===== config.mk =====
export PLATFORM = asap7
export DESIGN_NAME = minterm_scanner
export DESIGN_NICKNAME = d
export VERILOG_FILES = /design/src/rtl/minterm_scanner_pkg.sv /design/src/rtl/minterm_scanner_settle_timer.sv /design/src/rtl/minterm_scanner.sv
export SDC_FILE = /design/constraint.sdc
export NUM_CORES = 1
export LEC_CHECK = 0
export BUFFER_PORTS_ARGS = -buffer_cell BUFx3_ASAP7_75t_R
export CELL_PAD_IN_SITES_DETAIL_PLACEMENT = 0
export CELL_PAD_IN_SITES_GLOBAL_PLACEMENT = 1
export CORE_MARGIN = 1.5
export CORE_UTILIZATION = 44
export CORNER = WC
export CTS_CLUSTER_DIAMETER = 30
export DETAILED_ROUTE_END_ITERATION = 12
export PLACE_DENSITY = 0.82
export SLEW_MARGIN = 20
export SYNTH_ARGS = -nofsm -noshare
export SYNTH_HDL_FRONTEND = slang
export SYNTH_SLANG_ARGS = --single-unit

===== constraint.sdc =====
# times in ps, capacitances in fF
create_clock -name clk -period 450 [get_ports clk]
set_input_delay 67.5 -clock clk [delete_from_list [all_inputs] [get_ports clk]]
set_output_delay 67.5 -clock clk [all_outputs]
set_load 2 [all_outputs]

===== src/rtl/minterm_scanner_pkg.sv =====
// rtl/minterm_scanner_pkg.sv - shared types and sizing helpers for the minterm scanner
// Purpose: scanner FSM state encoding, mask-width and settle-counter-width helpers.
// Ports: none (package).
package minterm_scanner_pkg;

    typedef enum logic [1:0] {
        ST_IDLE   = 2'd0,
        ST_SETTLE = 2'd1,
        ST_SAMPLE = 2'd2,
        ST_DONE   = 2'd3
    } state_e;

    // One mask bit per input combination.
    function automatic int mask_width(input int n_vars);
        return 1 << n_vars;
    endfunction

    // The settle counter holds values 0..settle_cyc-1; keep at least one bit.
    function automatic int settle_cnt_width(input int settle_cyc);
        return (settle_cyc <= 2) ? 1 : $clog2(settle_cyc);
    endfunction

endpackage


===== src/rtl/minterm_scanner_settle_timer.sv =====
// rtl/minterm_scanner_settle_timer.sv - loadable down-counter that times the settle phase
// Purpose: after load_i, expire_o rises once SETTLE_CYC cycles have elapsed (counting the
//          first cycle after the load edge as cycle one).
// Ports:
//   clk      in  clock
//   reset    in  synchronous active-high reset
//   load_i   in  restart the settle interval
//   expire_o out settle interval complete
module minterm_scanner_settle_timer
    import minterm_scanner_pkg::*;
#(
    parameter int SETTLE_CYC = 1
) (
    input  logic clk,
    input  logic reset,
    input  logic load_i,
    output logic expire_o
);

    localparam int CW = settle_cnt_width(SETTLE_CYC);
    localparam logic [CW-1:0] LOAD_VAL = CW'(SETTLE_CYC - 1);

    logic [CW-1:0] cnt_q;
    logic [CW-1:0] cnt_d;

    // Counts down to zero and rests there; it is only observed while settling.
    always_comb begin
        cnt_d = cnt_q;
        if (load_i) begin
            cnt_d = LOAD_VAL;
        end else if (cnt_q != '0) begin
            cnt_d = cnt_q - 1'b1;
        end
    end

    always_ff @(posedge clk) begin
        if (reset) begin
            cnt_q <= '0;
        end else begin
            cnt_q <= cnt_d;
        end
    end

    assign expire_o = (cnt_q == '0);

endmodule


===== src/rtl/minterm_scanner.sv =====
// rtl/minterm_scanner.sv - sequential truth-table reader and minterm mask checker
// Purpose: walks vars_out through 0..2^N_VARS-1, samples fn_in per vector into mask,
//          and compares mask against the expected mask latched at start.
// Optional feature macro: MINTERM_SCANNER_ERRCNT_EN adds err_cnt (mismatching positions).
// Ports:
//   clk       in   clock
//   reset     in   synchronous active-high reset
//   start     in   scan request, accepted only when idle
//   expected  in   expected minterm mask (bit i = f(i)), latched on accepted start
//   fn_in     in   output of the function under test
//   vars_out  out  input vector to the function under test (MSB = x)
//   busy      out  scan in progress, through the done cycle
//   done      out  one-cycle completion pulse
//   mask      out  sampled minterm mask, held until next accepted start
//   match     out  mask equals latched expected, valid with done
//   err_cnt   out  (optional) count of mismatching mask positions
module minterm_scanner
    import minterm_scanner_pkg::*;
#(
    parameter int N_VARS     = 3,
    parameter int SETTLE_CYC = 1
) (
    input  logic                            clk,
    input  logic                            reset,
    input  logic                            start,
    input  logic [mask_width(N_VARS)-1:0]   expected,
    input  logic                            fn_in,
    output logic [N_VARS-1:0]               vars_out,
    output logic                            busy,
    output logic                            done,
    output logic [mask_width(N_VARS)-1:0]   mask,
    output logic                            match
`ifdef MINTERM_SCANNER_ERRCNT_EN
    ,
    output logic [N_VARS:0]                 err_cnt
`endif
);

    localparam int MW = mask_width(N_VARS);

    state_e            state_q, state_d;
    logic [N_VARS-1:0] index_q, index_d;
    logic [MW-1:0]     mask_q, mask_d;
    logic [MW-1:0]     exp_q, exp_d;
    logic              match_q, match_d;
    logic              done_q, done_d;
    logic              timer_load;
    logic              timer_expire;
`ifdef MINTERM_SCANNER_ERRCNT_EN
    logic [N_VARS:0]   err_q, err_d;
`endif

    generate
        if (SETTLE_CYC > 0) begin : g_timer
            minterm_scanner_settle_timer #(
                .SETTLE_CYC (SETTLE_CYC)
            ) u_settle_timer (
                .clk      (clk),
                .reset    (reset),
                .load_i   (timer_load),
                .expire_o (timer_expire)
            );
        end else begin : g_no_timer
            assign timer_expire = 1'b1;
        end
    endgenerate

    always_comb begin
        state_d    = state_q;
        index_d    = index_q;
        mask_d     = mask_q;
        exp_d      = exp_q;
        match_d    = match_q;
        done_d     = 1'b0;
        timer_load = 1'b0;
`ifdef MINTERM_SCANNER_ERRCNT_EN
        err_d      = err_q;
`endif
        case (state_q)
            ST_IDLE: begin
                if (start) begin
                    index_d = '0;
                    mask_d  = '0;
                    match_d = 1'b0;
                    exp_d   = expected;
`ifdef MINTERM_SCANNER_ERRCNT_EN
                    err_d   = '0;
`endif
                    if (SETTLE_CYC == 0) begin
                        state_d = ST_SAMPLE;
                    end else begin
                        state_d    = ST_SETTLE;
                        timer_load = 1'b1;
                    end
                end
            end
            ST_SETTLE: begin
                if (timer_expire) begin
                    state_d = ST_SAMPLE;
                end
            end
            ST_SAMPLE: begin
                mask_d[index_q] = fn_in;
`ifdef MINTERM_SCANNER_ERRCNT_EN
                err_d = err_q + {{N_VARS{1'b0}}, fn_in ^ exp_q[index_q]};
`endif
                if (index_q == {N_VARS{1'b1}}) begin
                    state_d = ST_DONE;
                end else begin
                    index_d = index_q + 1'b1;
                    if (SETTLE_CYC == 0) begin
                        state_d = ST_SAMPLE;
                    end else begin
                        state_d    = ST_SETTLE;
                        timer_load = 1'b1;
                    end
                end
            end
            ST_DONE: begin
                // done/match are registered here, so they appear the cycle after DONE.
                done_d  = 1'b1;
                match_d = (mask_q == exp_q);
                state_d = ST_IDLE;
            end
            default: state_d = ST_IDLE;
        endcase
    end

    always_ff @(posedge clk) begin
        if (reset) begin
            state_q <= ST_IDLE;
            index_q <= '0;
            mask_q  <= '0;
            exp_q   <= '0;
            match_q <= 1'b0;
            done_q  <= 1'b0;
`ifdef MINTERM_SCANNER_ERRCNT_EN
            err_q   <= '0;
`endif
        end else begin
            state_q <= state_d;
            index_q <= index_d;
            mask_q  <= mask_d;
            exp_q   <= exp_d;
            match_q <= match_d;
            done_q  <= done_d;
`ifdef MINTERM_SCANNER_ERRCNT_EN
            err_q   <= err_d;
`endif
        end
    end

    // index is cleared on acceptance and never passes 2^N-1, so it doubles as vars_out
    // and naturally holds the last vector while idle.
    assign vars_out = index_q;
    assign busy     = (state_q != ST_IDLE) || done_q;
    assign done     = done_q;
    assign mask     = mask_q;
    assign match    = match_q;
`ifdef MINTERM_SCANNER_ERRCNT_EN
    assign err_cnt  = err_q;
`endif

endmodule

==> results of run 1 <==
[critical path, delay by kind of cell (launching register included)]
kind          cells  cell delay (ps)
flops             1              111
simple gates      1               42
buf+inv           3              101
[through the flow]
step                setup slack, ps  hold WS, ps   util
floorplan                       113         81.5      -
global placement                111         95.5  0.476
detailed placement              106         95.9  0.476
CTS                            56.0         10.0  0.484
global route                   45.0         6.62  0.484
finish                         56.5         11.2  0.484
[worst min path at each step]
stage / startpoint / to / slack, ps / cells past startpoint
2_1_floorplan: fn_in / mask[3]$_SDFFE_PP0P_ / 81 / 2
3_3_place_gp: match$_SDFFE_PP0P_ / match$_SDFFE_PP0P_ / 95 / 2
5_1_grt: reset / mask[3]$_SDFFE_PP0P_ / 7 / 2
3_5_place_dp: match$_SDFFE_PP0P_ / match$_SDFFE_PP0P_ / 96 / 2
4_1_cts: reset / vars_out[0]$_SDFFE_PP0P_ / 10 / 2
6_report: reset / state_q[0]$_SDFFE_PP0P_ / 11 / 2
[synthesized netlist by cell type (2+ instances only)]
| library cell | count |
|---|---|
| BUFx2 | 6 |
| AOI211x1 | 3 |
| AND2x2 | 3 |
| DFFHQNx1 | 24 |
| NAND2x1 | 10 |
| BUFx6f | 9 |
| OA211x2 | 11 |
| AND3x1 | 9 |
| INVx1 | 18 |
| OR3x1 | 7 |
| AOI21x1 | 4 |
| OR4x1 | 2 |
| XOR2x2 | 8 |
| AO32x1 | 5 |
| NOR2x1 | 3 |
| AO21x1 | 2 |
| OA21x2 | 3 |
| BUFx12f | 3 |
[cell type report]
class                           count  share of cell area
Clock buffer                        4              0.0162
Inverter                           21              0.0494
Multi-Input combinational cell     77               0.413
Sequential cell                    24               0.339
Tap cell                           48              0.0677
Tie cell                            1             0.00212
Timing Repair Buffer               27               0.113
[routing by layer]
layer  GRT usage  vias to the layer above  routed length (um)  share of wire
M6             0                        0                   0              0
M1             -                      490                   -              -
M3        0.0981                       56                 168           0.52
M2        0.0926                      648                 123           0.38
M5        0.0179                        0                  15          0.046
M7             0                        -                   0              0
M4        0.0150                       22                  18          0.056
[cell families after synthesis]
logic type | share of synthesized area
buffers and inverters | 0.190
AND/OR/NAND/NOR | 0.181
AO/OA/AOI/OAI | 0.187
flip-flops | 0.364
XOR/XNOR | 0.0751
other | 0.00228
[power by group]
part | switching, mW | internal, mW
Combinational | 0.00662 | 0.00787
Clock | 0.0146 | 0.00854
Sequential | 0.00181 | 0.0518
Total | 0.0230 | 0.0682
[flip-flops by register name, indices dropped and copies added, names as in the netlist]
signal and cells:
exp_q 8, state_q 2, done 1, mask 8, g_timer.u_settle_timer.cnt_q 1, match 1, vars_out 3
[layout by cell type (no fill, tap or decap), drive strengths merged, types with 2 or more instances in the layout]
cell / n
INV: 21
AO32: 5
OA21: 3
NOR2: 3
OR3: 8
AO21: 2
AOI211: 3
BUF: 31
OA211: 11
NAND2: 10
OR4: 2
DFFHQN: 24
XOR2: 8
AND3: 9
AOI21: 4
AND2: 4
==> flow_metrics.py, run 1 <==
metrics = {
    "timing": {
        "tightest_slew_ps": 143,
        "tns_ps": 0,
        "hold_violations": 0,
        "clock.fmax_ghz": 2.54,
        "finClkSkew_ps": 6.34,
        "setup_viol_count_final": 0,
        "relSlewSlack": 0.554,
        "slew_viol_final": 0,
        "final.period_utilization": 0.875,
        "period_needed_ps": 394,
        "rsz0062_at_grt": "no",
    },
    "critical_path": {
        "end_kind": "output port",
        "critPathLaunchType": "register",
        "crit_fanout": 9,
        "critPathCapture": "busy",
        "reg2reg_to": "mask[7]$_SDFFE_PP0P_",
        "slowest_stage": "DFFHQNx1",
        "critPathArrivalTime_ps": 326,
        "r2r_slack_ps": 98,
        "max_stage_delay_ps": 111,
        "critPathKind": "register to output port",
        "path_cells": "BUFx2, AND3x1, INVx1, BUFx3",
        "timing.rr.start": "state_q[0]$_SDFFE_PP0P_",
        "critical_path.startpoint": "state_q[0]$_SDFFE_PP0P_",
        "ff2ff_path_depth": 4,
        "cp.required_ps": 383,
    },
    "finish": {
        "drive_above_1_share": 0.416,
        "regArea_sq_um": 7.00,
        "fin_cells": 202,
        "n_antenna_cell": 0,
        "num-nets-final": 167,
        "design_area_sq_um": 20.7,
        "multi_input_area_sq_um": 8.53,
        "syn_to_final_growth_pct": 7.51,
        "n_fill_cell": 236,
    },
    "yosys": {
        "synth_cell_type_count": 30,
        "synth_seq_area_share": 0.364,
        "synth_top_area_frac": 0.364,
        "syn_nets": 154,
        "netlist_top_cells_area": "DFFHQNx1 (36%), BUFx6f (6.8%), OA211x2 (6.7%)",
        "async_flop_share": 0,
        "synth_area_leader_cell": "DFFHQNx1",
        "syn-instance-count": 142,
        "synth_flop_cell": "DFFHQNx1",
        "syn_area_per_cell_sq_um": 0.135,
        "syn_area_sq_um": 19.2,
        "synth-seq-cells": 24,
        "yosysWarnings": 1,
    },
    "clock_network": {
        "cts_resized": 0,
        "clock_latency_ps": 72,
        "postCtsHoldBufs": 0,
        "post-cts-setup-buffers": 0,
        "max-clock-path-buffers": 2,
        "htreeDepth": 1,
        "clock-sinks": 24,
        "clk_pin_slew_ps": 62,
        "cts_buffers": 3,
        "cts_tree": "built",
        "cts-root-buf": "BUFx2",
    },
    "route": {
        "postRouteAntennaNets": 0,
        "vias_per_cell": 6.02,
        "drt_wl_total_um": 324,
        "wl_per_cell_um": 1.60,
        "drtPass1Iterations": 3,
        "drcViolationCount": 0,
        "drt_iter0_drc": 32,
        "via_count": 1216,
    },
    "placed_design": {
        "portBuffers": 25,
        "place_inst": 198,
        "post_dp_cell_area_sq_um": 20.3,
        "gp_congestion": 0.491,
        "dpl.hpwl_um": 255,
    },
    "pwr": {
        "p_per_area_nw_per_um2": 4430,
        "power.leakage_nw": 273,
        "vdd_drop_max_uv": 1010,
        "p_total_mw": 0.0915,
    },
    "grt": {
        "first_global_vias": 1179,
        "grt_max_degree": 22,
        "grt.total_usage": 0.0463,
        "gr-total-overflow": 0,
        "grt_pass1_wl_um": 537,
    },
    "die": {
        "design.portCount": 26,
        "die_h_um": 9.61,
        "coreArea_sq_um": 42.7,
        "die_x_um": 9.61,
        "rows": 24,
        "start_util": 0.450,
        "die_area_sq_um": 92.3,
    },
    "status": {
        "run_status": "completed",
    },
    "job": {
        "drv_cap": 0,
    },
    "min_path": {
        "min_path_type": "input port to register",
    },
}
Note: power is estimated with default switching activity, not from simulation.
==> run 2: changes to the inputs <==
--- a/config.mk
+++ b/config.mk
@@ -14,6 +14,8 @@
 export CTS_CLUSTER_DIAMETER = 30
 export DETAILED_ROUTE_END_ITERATION = 12
 export PLACE_DENSITY = 0.82
+export RECOVER_POWER = 100
+export REMOVE_ABC_BUFFERS = 1
 export SLEW_MARGIN = 20
 export SYNTH_ARGS = -nofsm -noshare
 export SYNTH_HDL_FRONTEND = slang
==> flow_metrics.py, run 2 (synthesis gave the netlist of run 1 again) <==
metrics = {
    "status": {
        "run_status": "completed",
    },
    "die": {
        "start_util": 0.450,
        "rows": 24,
        "coreArea_sq_um": 42.7,
        "die_area_sq_um": 92.3,
        "die_h_um": 9.61,
        "design.portCount": 26,
        "die_x_um": 9.61,
    },
    "grt": {
        "grt.total_usage": 0.0445,
        "grt_max_degree": 22,
        "grt_most_used_layer": "M2",
        "gr-total-overflow": 0,
        "grt_use_m3": 0.0818,
        "use_m4": 0.0218,
        "m2_usage": 0.0999,
        "grt_pass1_wl_um": 515,
        "first_global_vias": 1131,
    },
    "clock_network": {
        "clk_pin_slew_ps": 61,
        "cts-root-buf": "BUFx2",
        "clock_latency_ps": 73,
        "cts_buffers": 3,
        "max-clock-path-buffers": 2,
        "cts_resized": 0,
        "postCtsHoldBufs": 0,
        "clock-sinks": 24,
        "htreeDepth": 1,
        "post-cts-setup-buffers": 0,
        "cts_tree": "built",
    },
    "job": {
        "drv_cap": 0,
    },
    "min_path": {
        "min_to": "vars_out[0]$_SDFFE_PP0P_",
        "min_from": "reset",
        "min_path_cells": 2,
        "min_path_type": "input port to register",
    },
    "critical_path": {
        "critPathLaunchType": "register",
        "reg2reg_to": "mask[2]$_SDFFE_PP0P_",
        "timing.rr.start": "state_q[0]$_SDFFE_PP0P_",
        "cp.required_ps": 503,
        "ff2ff_path_depth": 4,
        "slowest_stage": "OR3x1",
        "max_stage_delay_ps": 125,
        "path_cells": "INVx5, OR3x1, AO32x1, OA211x2",
        "crit_fanout": 21,
        "end_kind": "register",
        "r2r_slack_ps": 46,
        "critPathArrivalTime_ps": 457,
        "critPathKind": "register to register",
    },
    "finish": {
        "num-nets-final": 167,
        "layout_common_cells": "DFFHQNx1 (24), INVx1 (19), BUFx2 (18)",
        "drive_above_1_share": 0.396,
        "n_fill_cell": 244,
        "final_common_cell": "DFFHQNx1",
        "utilization": 0.478,
        "n_antenna_cell": 0,
        "syn_to_final_growth_pct": 6.30,
    },
    "route": {
        "wl_m4_um": 27,
        "drt_wl_total_um": 311,
        "drtPass1Iterations": 2,
        "vias_per_cell": 5.91,
        "wl_m2_um": 132,
        "via_count": 1193,
        "m3_length_um": 140,
        "drt_iter0_drc": 13,
        "drcViolationCount": 0,
        "postRouteAntennaNets": 0,
        "wl_per_cell_um": 1.54,
    },
    "timing": {
        "setup_viol_count_final": 0,
        "slew_viol_final": 0,
        "tns_ps": 0,
        "final.period_utilization": 0.897,
        "rsz0062_at_grt": "no",
        "period_needed_ps": 404,
        "clock.fmax_ghz": 2.48,
        "hold_violations": 0,
        "tightest_slew_ps": 251,
        "finClkSkew_ps": 6.72,
        "relSlewSlack": 0.217,
    },
    "pwr": {
        "vdd_drop_max_uv": 1060,
        "power.leakage_nw": 257,
        "p_per_area_nw_per_um2": 4470,
    },
    "placed_design": {
        "gp_congestion": 0.499,
        "portBuffers": 25,
        "dpl.hpwl_um": 241,
    },
}
==> run 2: area by class of cell <==
type                    instances  area (sq um)  area share
clock buffers                   4         0.335      0.0164
tie cells                       1        0.0437     0.00214
multi-input cells              77          8.50       0.416
inverters                      21          1.01      0.0493
well taps                      48          1.40      0.0685
repair buffers                 27          2.14       0.105
flip-flops and latches         24          7.00       0.343
==> run 2: critical path: cells and delay by family (launching register included) <==
kind / cells / cell delay (ps)
buf+inv: 1 / 22
compound gates: 2 / 118
simple gates: 1 / 125
flops: 1 / 112
==> run 2: stage by stage <==
step,worst slack (ps),hold WS (ps),instance area (sq um),cells,power (mW)
after floorplan,83.1,58.8,16.6,123,0.0660
after global placement,110,96.2,20.3,198,0.0702
after detailed placement,103,96.5,20.3,198,0.0704
after CTS,51.5,7.31,20.7,202,0.0924
after global routing,29.3,6.43,20.4,202,0.0942
final,46.5,9.93,20.4,202,0.0914
==> run 2: layer usage <==
layer / vias to the layer above / share of wire
M5: 0 / 0.032
M4: 16 / 0.087
M7: - / 0
M2: 623 / 0.42
M1: 490 / -
M6: 0 / 0
M3: 64 / 0.45
==> run 2: worst max path at each step <==
stage / start / endpoint / cells past startpoint
finish: state_q[0]$_SDFFE_PP0P_ / mask[2]$_SDFFE_PP0P_ / 4
global route: state_q[0]$_SDFFE_PP0P_ / mask[2]$_SDFFE_PP0P_ / 4
CTS: state_q[0]$_SDFFE_PP0P_ / busy / 4
detailed placement: state_q[0]$_SDFFE_PP0P_ / mask[6]$_SDFFE_PP0P_ / 4
global placement: state_q[0]$_SDFFE_PP0P_ / mask[2]$_SDFFE_PP0P_ / 4
floorplan: state_q[0]$_SDFFE_PP0P_ / mask[2]$_SDFFE_PP0P_ / 4
==> run 2: power by group <==
group          internal (mW)  switching, mW  leakage [nW]  total (mW)
sequential            0.0518        0.00177          63.7      0.0536
clock                0.00854         0.0146          4.71      0.0231
combinational        0.00782        0.00662           188      0.0146
total                 0.0681         0.0230           257      0.0914
